--- src/rtl/score_max_collector_pkg.sv ---
// Shared constants, types and max helpers for score_max_collector.
// Team max semantics: a negative operand loses to a non-negative one, two
// non-negatives keep the larger magnitude (tie -> first operand), two negatives
// give 0. The result is therefore never negative.
// The 2/4/8-input reductions below are the single max implementation; every
// tree level calls them.
package score_max_collector_pkg;

    localparam int unsigned PE_ARRAY_SIZE = 64;
    localparam int unsigned DATA_WIDTH    = 17;
    localparam int unsigned LANES         = PE_ARRAY_SIZE;
    localparam int unsigned GROUP         = 8;
    localparam int unsigned NUM_GROUPS    = LANES / GROUP;
    localparam int unsigned BEAT_W        = 16;

    typedef logic [DATA_WIDTH-1:0] score_t;

    typedef enum logic {StIdle, StAccum} state_e;

    function automatic score_t max2(input score_t a, input score_t b);
        if (a[DATA_WIDTH-1] && b[DATA_WIDTH-1]) return '0;
        if (a[DATA_WIDTH-1]) return b;
        if (b[DATA_WIDTH-1]) return a;
        return (b[DATA_WIDTH-2:0] > a[DATA_WIDTH-2:0]) ? b : a;
    endfunction

    function automatic score_t max4(input logic [4*DATA_WIDTH-1:0] v);
        return max2(max2(v[0 +: DATA_WIDTH], v[DATA_WIDTH +: DATA_WIDTH]),
                    max2(v[2*DATA_WIDTH +: DATA_WIDTH], v[3*DATA_WIDTH +: DATA_WIDTH]));
    endfunction

    function automatic score_t max8(input logic [8*DATA_WIDTH-1:0] v);
        return max2(max4(v[0 +: 4*DATA_WIDTH]), max4(v[4*DATA_WIDTH +: 4*DATA_WIDTH]));
    endfunction

endpackage

--- src/rtl/score_max_collector_if.sv ---
// Beat/result bus of score_max_collector.
//   master: drives i_clear, i_valid, i_last, i_data; observes o_busy, o_valid, o_score
//   slave : the collector itself
// SCORE_POS_EN adds o_beat (beat index of the winning maximum).
interface score_max_collector_if;
    import score_max_collector_pkg::*;

    logic                        i_clear;
    logic                        i_valid;
    logic                        i_last;
    logic [LANES*DATA_WIDTH-1:0] i_data;
    logic                        o_busy;
    logic                        o_valid;
    score_t                      o_score;
`ifdef SCORE_POS_EN
    logic [BEAT_W-1:0]           o_beat;
`endif

    modport master (
        output i_clear, i_valid, i_last, i_data,
        input  o_busy, o_valid, o_score
`ifdef SCORE_POS_EN
        , o_beat
`endif
    );

    modport slave (
        input  i_clear, i_valid, i_last, i_data,
        output o_busy, o_valid, o_score
`ifdef SCORE_POS_EN
        , o_beat
`endif
    );

endinterface

--- src/rtl/score_max_collector_max_tree_stage.sv ---
// One registered 8-way max-tree stage: reduces 8 scores to one and carries
// valid/last (and, with SCORE_POS_EN, the beat tag) alongside.
// Ports: clk, rst_n (async active-low), clear_i (drops the beat), valid_i,
//        last_i, tag_i, data_i (8 packed scores) -> valid_o, last_o, max_o, tag_o.
module score_max_collector_max_tree_stage
    import score_max_collector_pkg::*;
(
    input  logic                        clk,
    input  logic                        rst_n,
    input  logic                        clear_i,
    input  logic                        valid_i,
    input  logic                        last_i,
`ifdef SCORE_POS_EN
    input  logic [BEAT_W-1:0]           tag_i,
    output logic [BEAT_W-1:0]           tag_o,
`endif
    input  logic [GROUP*DATA_WIDTH-1:0] data_i,
    output logic                        valid_o,
    output logic                        last_o,
    output score_t                      max_o
);

    logic   valid_q, last_q;
    score_t max_q;
    logic   take;

    assign take = valid_i & ~clear_i;

`ifdef SCORE_POS_EN
    logic [BEAT_W-1:0] tag_q;
    always_ff @(posedge clk or negedge rst_n) begin
        if (!rst_n) begin
            tag_q <= '0;
        end else if (take) begin
            tag_q <= tag_i;
        end
    end
    assign tag_o = tag_q;
`endif

    always_ff @(posedge clk or negedge rst_n) begin
        if (!rst_n) begin
            valid_q <= 1'b0;
            last_q  <= 1'b0;
            max_q   <= '0;
        end else begin
            valid_q <= take;
            last_q  <= take & last_i;
            if (take) begin
                max_q <= max8(data_i);
            end
        end
    end

    assign valid_o = valid_q;
    assign last_o  = last_q;
    assign max_o   = max_q;

endmodule

--- src/rtl/score_max_collector.sv ---
// Reduces 64-lane PE-array beats into the best score of one job.
// S1: 8 x 8-way max, S2: 8-way max of partials, S3: running-max accumulator
// plus IDLE/ACCUM job FSM with registered result. o_valid pulses 3 cycles
// after the last beat is presented.
// Ports: clk, rst_n (async active-low), bus (score_max_collector_if.slave).
// Optional macro SCORE_POS_EN: adds bus.o_beat, the first beat index of the max.
module score_max_collector
    import score_max_collector_pkg::*;
(
    input  logic                  clk,
    input  logic                  rst_n,
    score_max_collector_if.slave  bus
);

    logic [NUM_GROUPS-1:0]            s1_valid_v, s1_last_v;
    logic [NUM_GROUPS*DATA_WIDTH-1:0] s1_max;
    logic                             s1_valid, s1_last;
    logic                             s2_valid, s2_last;
    score_t                           s2_max;

    state_e state_q;
    score_t acc_q, acc_d;
    logic   o_valid_q;
    score_t o_score_q;

`ifdef SCORE_POS_EN
    logic [BEAT_W-1:0] in_beat_q;
    logic [BEAT_W-1:0] s1_tag_v [NUM_GROUPS];
    logic [BEAT_W-1:0] s1_tag, s2_tag;
    logic [BEAT_W-1:0] best_beat_q, beat_d, o_beat_q;

    // Beat index within the current job at the pipe input.
    always_ff @(posedge clk or negedge rst_n) begin
        if (!rst_n) begin
            in_beat_q <= '0;
        end else if (bus.i_clear) begin
            in_beat_q <= '0;
        end else if (bus.i_valid) begin
            in_beat_q <= bus.i_last ? '0 : in_beat_q + 1'b1;
        end
    end
`endif

    for (genvar g = 0; g < NUM_GROUPS; g++) begin : g_s1
        score_max_collector_max_tree_stage u_stage (
            .clk     (clk),
            .rst_n   (rst_n),
            .clear_i (bus.i_clear),
            .valid_i (bus.i_valid),
            .last_i  (bus.i_last),
`ifdef SCORE_POS_EN
            .tag_i   (in_beat_q),
            .tag_o   (s1_tag_v[g]),
`endif
            .data_i  (bus.i_data[g*GROUP*DATA_WIDTH +: GROUP*DATA_WIDTH]),
            .valid_o (s1_valid_v[g]),
            .last_o  (s1_last_v[g]),
            .max_o   (s1_max[g*DATA_WIDTH +: DATA_WIDTH])
        );
    end

    // All S1 copies of the control fields are identical; OR-merge them.
    always_comb begin
        s1_valid = |s1_valid_v;
        s1_last  = |s1_last_v;
`ifdef SCORE_POS_EN
        s1_tag = '0;
        for (int g = 0; g < NUM_GROUPS; g++) begin
            s1_tag |= s1_tag_v[g];
        end
`endif
    end

    score_max_collector_max_tree_stage u_s2 (
        .clk     (clk),
        .rst_n   (rst_n),
        .clear_i (bus.i_clear),
        .valid_i (s1_valid),
        .last_i  (s1_last),
`ifdef SCORE_POS_EN
        .tag_i   (s1_tag),
        .tag_o   (s2_tag),
`endif
        .data_i  (s1_max),
        .valid_o (s2_valid),
        .last_o  (s2_last),
        .max_o   (s2_max)
    );

    // First beat of a job reseeds the accumulator.
    always_comb begin
        acc_d = (state_q == StIdle) ? s2_max : max2(acc_q, s2_max);
`ifdef SCORE_POS_EN
        // Strictly greater so ties keep the earlier beat.
        beat_d = ((state_q == StIdle) || (s2_max[DATA_WIDTH-2:0] > acc_q[DATA_WIDTH-2:0]))
                 ? s2_tag : best_beat_q;
`endif
    end

    always_ff @(posedge clk or negedge rst_n) begin
        if (!rst_n) begin
            state_q   <= StIdle;
            acc_q     <= '0;
            o_valid_q <= 1'b0;
            o_score_q <= '0;
`ifdef SCORE_POS_EN
            best_beat_q <= '0;
            o_beat_q    <= '0;
`endif
        end else begin
            o_valid_q <= 1'b0;
            if (bus.i_clear) begin
                state_q <= StIdle;
                acc_q   <= '0;
`ifdef SCORE_POS_EN
                best_beat_q <= '0;
`endif
            end else if (s2_valid) begin
                acc_q <= acc_d;
`ifdef SCORE_POS_EN
                best_beat_q <= beat_d;
`endif
                if (s2_last) begin
                    state_q   <= StIdle;
                    o_valid_q <= 1'b1;
                    o_score_q <= acc_d;
`ifdef SCORE_POS_EN
                    o_beat_q <= beat_d;
`endif
                end else begin
                    state_q <= StAccum;
                end
            end
        end
    end

    assign bus.o_busy  = (state_q == StAccum) | s1_valid | s2_valid;
    assign bus.o_valid = o_valid_q;
    assign bus.o_score = o_score_q;
`ifdef SCORE_POS_EN
    assign bus.o_beat  = o_beat_q;
`endif

endmodule

--- src/flat_wrapper.sv ---
// flat-port wrapper written by rule: the top's interface ports become plain ports
module score_max_collector_flat import score_max_collector_pkg::*;
  (clk, rst_n, bus_i_clear, bus_i_valid, bus_i_last, bus_i_data, bus_o_busy, bus_o_valid, bus_o_score);
  score_max_collector_if bus_i ();
  input  logic clk;
  input  logic rst_n;
  input wire logic [$bits(bus_i.i_clear)-1:0] bus_i_clear;
  input wire logic [$bits(bus_i.i_valid)-1:0] bus_i_valid;
  input wire logic [$bits(bus_i.i_last)-1:0] bus_i_last;
  input wire logic [$bits(bus_i.i_data)-1:0] bus_i_data;
  output wire logic [$bits(bus_i.o_busy)-1:0] bus_o_busy;
  output wire logic [$bits(bus_i.o_valid)-1:0] bus_o_valid;
  output wire logic [$bits(bus_i.o_score)-1:0] bus_o_score;
  assign bus_i.i_clear = bus_i_clear;
  assign bus_i.i_valid = bus_i_valid;
  assign bus_i.i_last = bus_i_last;
  assign bus_i.i_data = bus_i_data;
  assign bus_o_busy = bus_i.o_busy;
  assign bus_o_valid = bus_i.o_valid;
  assign bus_o_score = bus_i.o_score;
  score_max_collector u_core (.clk(clk), .rst_n(rst_n), .bus(bus_i));
endmodule
--- config.mk ---
export PLATFORM = asap7
export DESIGN_NAME = score_max_collector_flat
export DESIGN_NICKNAME = d
export VERILOG_FILES = /design/src/rtl/score_max_collector_pkg.sv /design/src/rtl/score_max_collector_if.sv /design/src/rtl/score_max_collector_max_tree_stage.sv /design/src/rtl/score_max_collector.sv /design/src/flat_wrapper.sv
export SDC_FILE = /design/constraint.sdc
export NUM_CORES = 2
export LEC_CHECK = 0
export BUFFER_PORTS_ARGS = -buffer_cell BUFx2_ASAP7_75t_R
export CORE_MARGIN = 3
export CORE_UTILIZATION = 60
export CORNER = BC
export CTS_CLUSTER_DIAMETER = 30
export CTS_CLUSTER_SIZE = 28
export DETAILED_ROUTE_END_ITERATION = 8
export GPL_ROUTABILITY_DRIVEN = 0
export PLACE_DENSITY = 0.84
export SKIP_LAST_GASP = 1
export SYNTH_ARGS = -nofsm -noshare
export SYNTH_HDL_FRONTEND = slang
export SYNTH_SLANG_ARGS = --single-unit
--- constraint.sdc ---
# times in ps, capacitances in fF
create_clock -name clk -period 870 [get_ports clk]
set_clock_uncertainty 15 [all_clocks]
set_input_delay 130.5 -clock clk [delete_from_list [all_inputs] [get_ports clk]]
set_output_delay 130.5 -clock clk [all_outputs]
set_load 0.5 [all_outputs]
==> results.md <==
- Status: finished clean
- Cells on worst reg2reg path: 19
- Max-slew violations: 0
- Reg2reg setup slack: 108 ps
- Final Setup Violations: 0
- Routed WL: 27,690 um
- Comb power frac: 85.0%
- DR iter-0 viols: 2,308
- N_diodes: 0
- Post-synth top cells: INVx1 (928), AO21x1 (551), AND2x2 (527)
- MaxCap Viol Count: 0
- Latest clock arrival within the worst-skew pair: 83 ps
- Pre-CTS setup slack: 69.68 ps
- Synthesis Warnings: 1
- Overall Global Routing Usage: 15.84%
- Antenna viol nets, final: 0
- Die W: 44.42 um
- Port buffer count: 1,111
- Startpoint types: flip-flop
- CP max FO: 30
- Post-synthesis cell count: 7,681
- Maximum VDD drop: 12.05 mV
- Routed WL per cell: 3.057 um
- Setup TNS: 0 ps
- Fin util: 66.39%
- Most common cell in the netlist: INVx1
- Net Switching: 3332 uW
- Post-CTS setup buffers: 0
- RSZ-0062 raised after global routing: false
- Power Internal: 3565 uW
- Clock power share: 5.4%
- Hold Startpoint: u_core.g_s1[0].u_stage.last_o$_DFF_PN0_
- Reg2reg end: u_core.u_s2.max_o[1]$_DFFE_PN0P_
- Data required time at the worst endpoint: 897 ps
- CTS tree: built
- First-pass GRT wire length: 40,260 um
- Arrival time worst endpoint: 788 ps
- CTS Buf Count: 17
- Final Cycle Share: 87.55%
- Hold-fix buffers, CTS: 0
- Crit path kind: flip-flop to flip-flop
- Slew Limit Headroom: 16.64%
- Critical Path End Type: flip-flop
- Site Rows: 141
- Setup WS post-layout: 108.4 ps
- Sequential Power Share: 9.6%
- Hold WS: 22.64 ps
- CTS Root Cell: BUFx8
- Tmin final: 761.7 ps
- Vias per std cell: 9.056
- Post-CTS sizing: 0
- Die area: 1973 um^2
- CTS clk-pin slew, worst paths: 13 ps
- Initial Util: 60.60%
- Share of layout cells above drive strength 1: 44.91%
- Min-Delay Path Depth: 1
- Residual DRC: 0
- Core area: 1462 um^2
- Largest net degree at the start of global routing: 121
- Pwr/cell area: 7108 nW/um^2
- Hold path endpoint: u_core.u_s2.last_o$_DFF_PN0_
- Switching Fraction: 48.31%
- Worst-Margin Slew: 266.7 ps
- Post-synthesis sequential area ratio: 7.875%
- H-tree Lvls: 4
- Cell taking the most area after synthesis: XNOR2x2
- Placement Cell Area: 961.3 um^2
- 1st-pass router iterations: 5
- Main synth FF type: DFFASRHQNx1
- Pleak: 0.6011 uW
- Worst Hold Class: flip-flop to flip-flop
- Area growth, synth to finish: 9.564%
- Remaining Overflow, GRT: 0
- Final instance area: 970.4 um^2
- Via count: 82,010
- Post-synth ARST share: 100.0%
- Longest Clk Path Bufs: 2
- Max Fclk: 1313 MHz
- Yosys reg bits: 184
- Syn avg cell area: 0.1153 um^2
- Final hold violations: 0
- Hpwl dp: 24,140 um
- Ports: 1,112
- Top post-synthesis cells by area: XNOR2x2 (9.4%), DFFASRHQNx1 (7.9%), OA211x2 (6.1%)
- Mapped cell area: 885.7 um^2
- Die H: 44.42 um
- Vias in the first global route: 72,240
- Layout net count: 9,782
- Post-synthesis cell type count: 54
- Clk sinks: 184
- Synth top area share: 9.362%
- R2R Path Start: u_core.g_s1[4].u_stage.max_o[10]$_DFFE_PN0P_
-- cell families after synthesis --
logic type,count (synthesis),share of synthesized area (%)
simple gates,2331,24.83
fa+ha+maj,166,2.459
buf+inv,1249,7.450
flops,184,7.875
compound gates,2992,43.62
xor+xnor,758,13.76
other cells,1,0.004938
-- layer usage --
| metal | up-vias | routed length (um) | GRT usage, % |
|---|---|---|---|
| M3 | 7017 | 12820 | 31.49 |
| M6 | 8 | 35 | 0.1359 |
| M4 | 969 | 4468 | 6.866 |
| M1 | 30330 | - | - |
| M5 | 24 | 1951 | 6.252 |
| M7 | - | 0 | 0 |
| M2 | 43660 | 8412 | 32.71 |
-- layout by cell type (no fill, tap or decap), types with 49 or more instances in the layout --
| cell type | n |
|---|---|
| OA211x2 | 464 |
| AND3x1 | 263 |
| AO32x1 | 86 |
| NOR2x1 | 162 |
| AO22x1 | 248 |
| NAND2x1 | 435 |
| OA31x2 | 49 |
| BUFx2 | 1110 |
| AOI21x1 | 265 |
| AOI22x1 | 245 |
| OAI21x1 | 176 |
| DFFASRHQNx1 | 184 |
| NOR3x1 | 50 |
| OR4x1 | 115 |
| AND2x2 | 527 |
| TIEHIx1 | 184 |
| AO21x1 | 551 |
| XOR2x2 | 223 |
| AND4x1 | 183 |
| MAJx2 | 166 |
| OR2x2 | 202 |
| XNOR2x2 | 517 |
| AOI221x1 | 87 |
| AO31x2 | 86 |
| AOI211x1 | 53 |
| NAND3x1 | 70 |
| AO211x2 | 102 |
| AO221x1 | 152 |
| OR3x1 | 233 |
| OA21x2 | 301 |
| INVx1 | 927 |
-- power groups by stage --
stage	clock network (uW)	registers [uW]	logic, uW
floorplan	0	600	5270
global placement	0	666	5720
detailed placement	0	667	5800
CTS	370	662	5810
global route	384	671	6050
finish	371	662	5860
-- per-stage QoR --
stage | power, uW | instances
after floorplan | 5869 | 7864
after global placement | 6382 | 9021
after detailed placement | 6463 | 9022
after CTS | 6841 | 9054
after global routing | 7103 | 9055
final | 6897 | 9055
-- area by class of cell --
type                            count  area (um^2)
Clock buffer                       19        5.715
Clock inverter                     13        3.033
Fill cell                        7648        491.2
Inverter                          929        40.68
Multi-Input combinational cell   6247        750.0
Sequential cell                   184        69.75
Tap cell                          353        10.29
Tie cell                          184        8.048
Timing Repair Buffer             1126        82.92
-- critical path, stage by stage (launching register included) --
cell and delay [ps]:
DFFASRHQNx1 65, XNOR2x2 31, OA211x2 28, AO221x1 22, AO221x1 21, AO21x1 43, NAND2x1 78, AO21x1 36
XOR2x2 34, AND4x1 25, AOI211x1 21, AOI211x1 64, OR3x1 37, AO21x1 19, AND4x1 24, AND5x1 36
AND4x1 24, OA22x2 52, OR2x2 28, AO31x2 15
-- state kept, by name, indices dropped and copies added (netlist names) --
signal / cells
u_core.state_q: 1
u_core.bus.o_valid: 1
u_core.u_s2.last_o: 1
u_core.g_s1.u_stage.last_o: 1
u_core.acc_q: 17
u_core.g_s1.u_stage.valid_o: 1
u_core.u_s2.max_o: 16
u_core.g_s1.u_stage.max_o: 128
u_core.u_s2.valid_o: 1
u_core.bus.o_score: 17
-- worst max path at each step --
stage                                                  from                                            to  cells after the start
3_5_place_dp                                bus_i_data[181]   u_core.g_s1[1].u_stage.max_o[3]$_DFFE_PN0P_                     21
2_1_floorplan                               bus_i_data[958]  u_core.g_s1[7].u_stage.max_o[13]$_DFFE_PN0P_                     23
6_report       u_core.g_s1[4].u_stage.max_o[10]$_DFFE_PN0P_              u_core.u_s2.max_o[1]$_DFFE_PN0P_                     19
5_1_grt        u_core.g_s1[4].u_stage.max_o[10]$_DFFE_PN0P_              u_core.u_s2.max_o[4]$_DFFE_PN0P_                     19
3_3_place_gp                                bus_i_data[181]   u_core.g_s1[1].u_stage.max_o[3]$_DFFE_PN0P_                     21
4_1_cts        u_core.g_s1[4].u_stage.max_o[14]$_DFFE_PN0P_              u_core.u_s2.max_o[4]$_DFFE_PN0P_                     19
No activity file was read; power rests on OpenSTA's default activity.
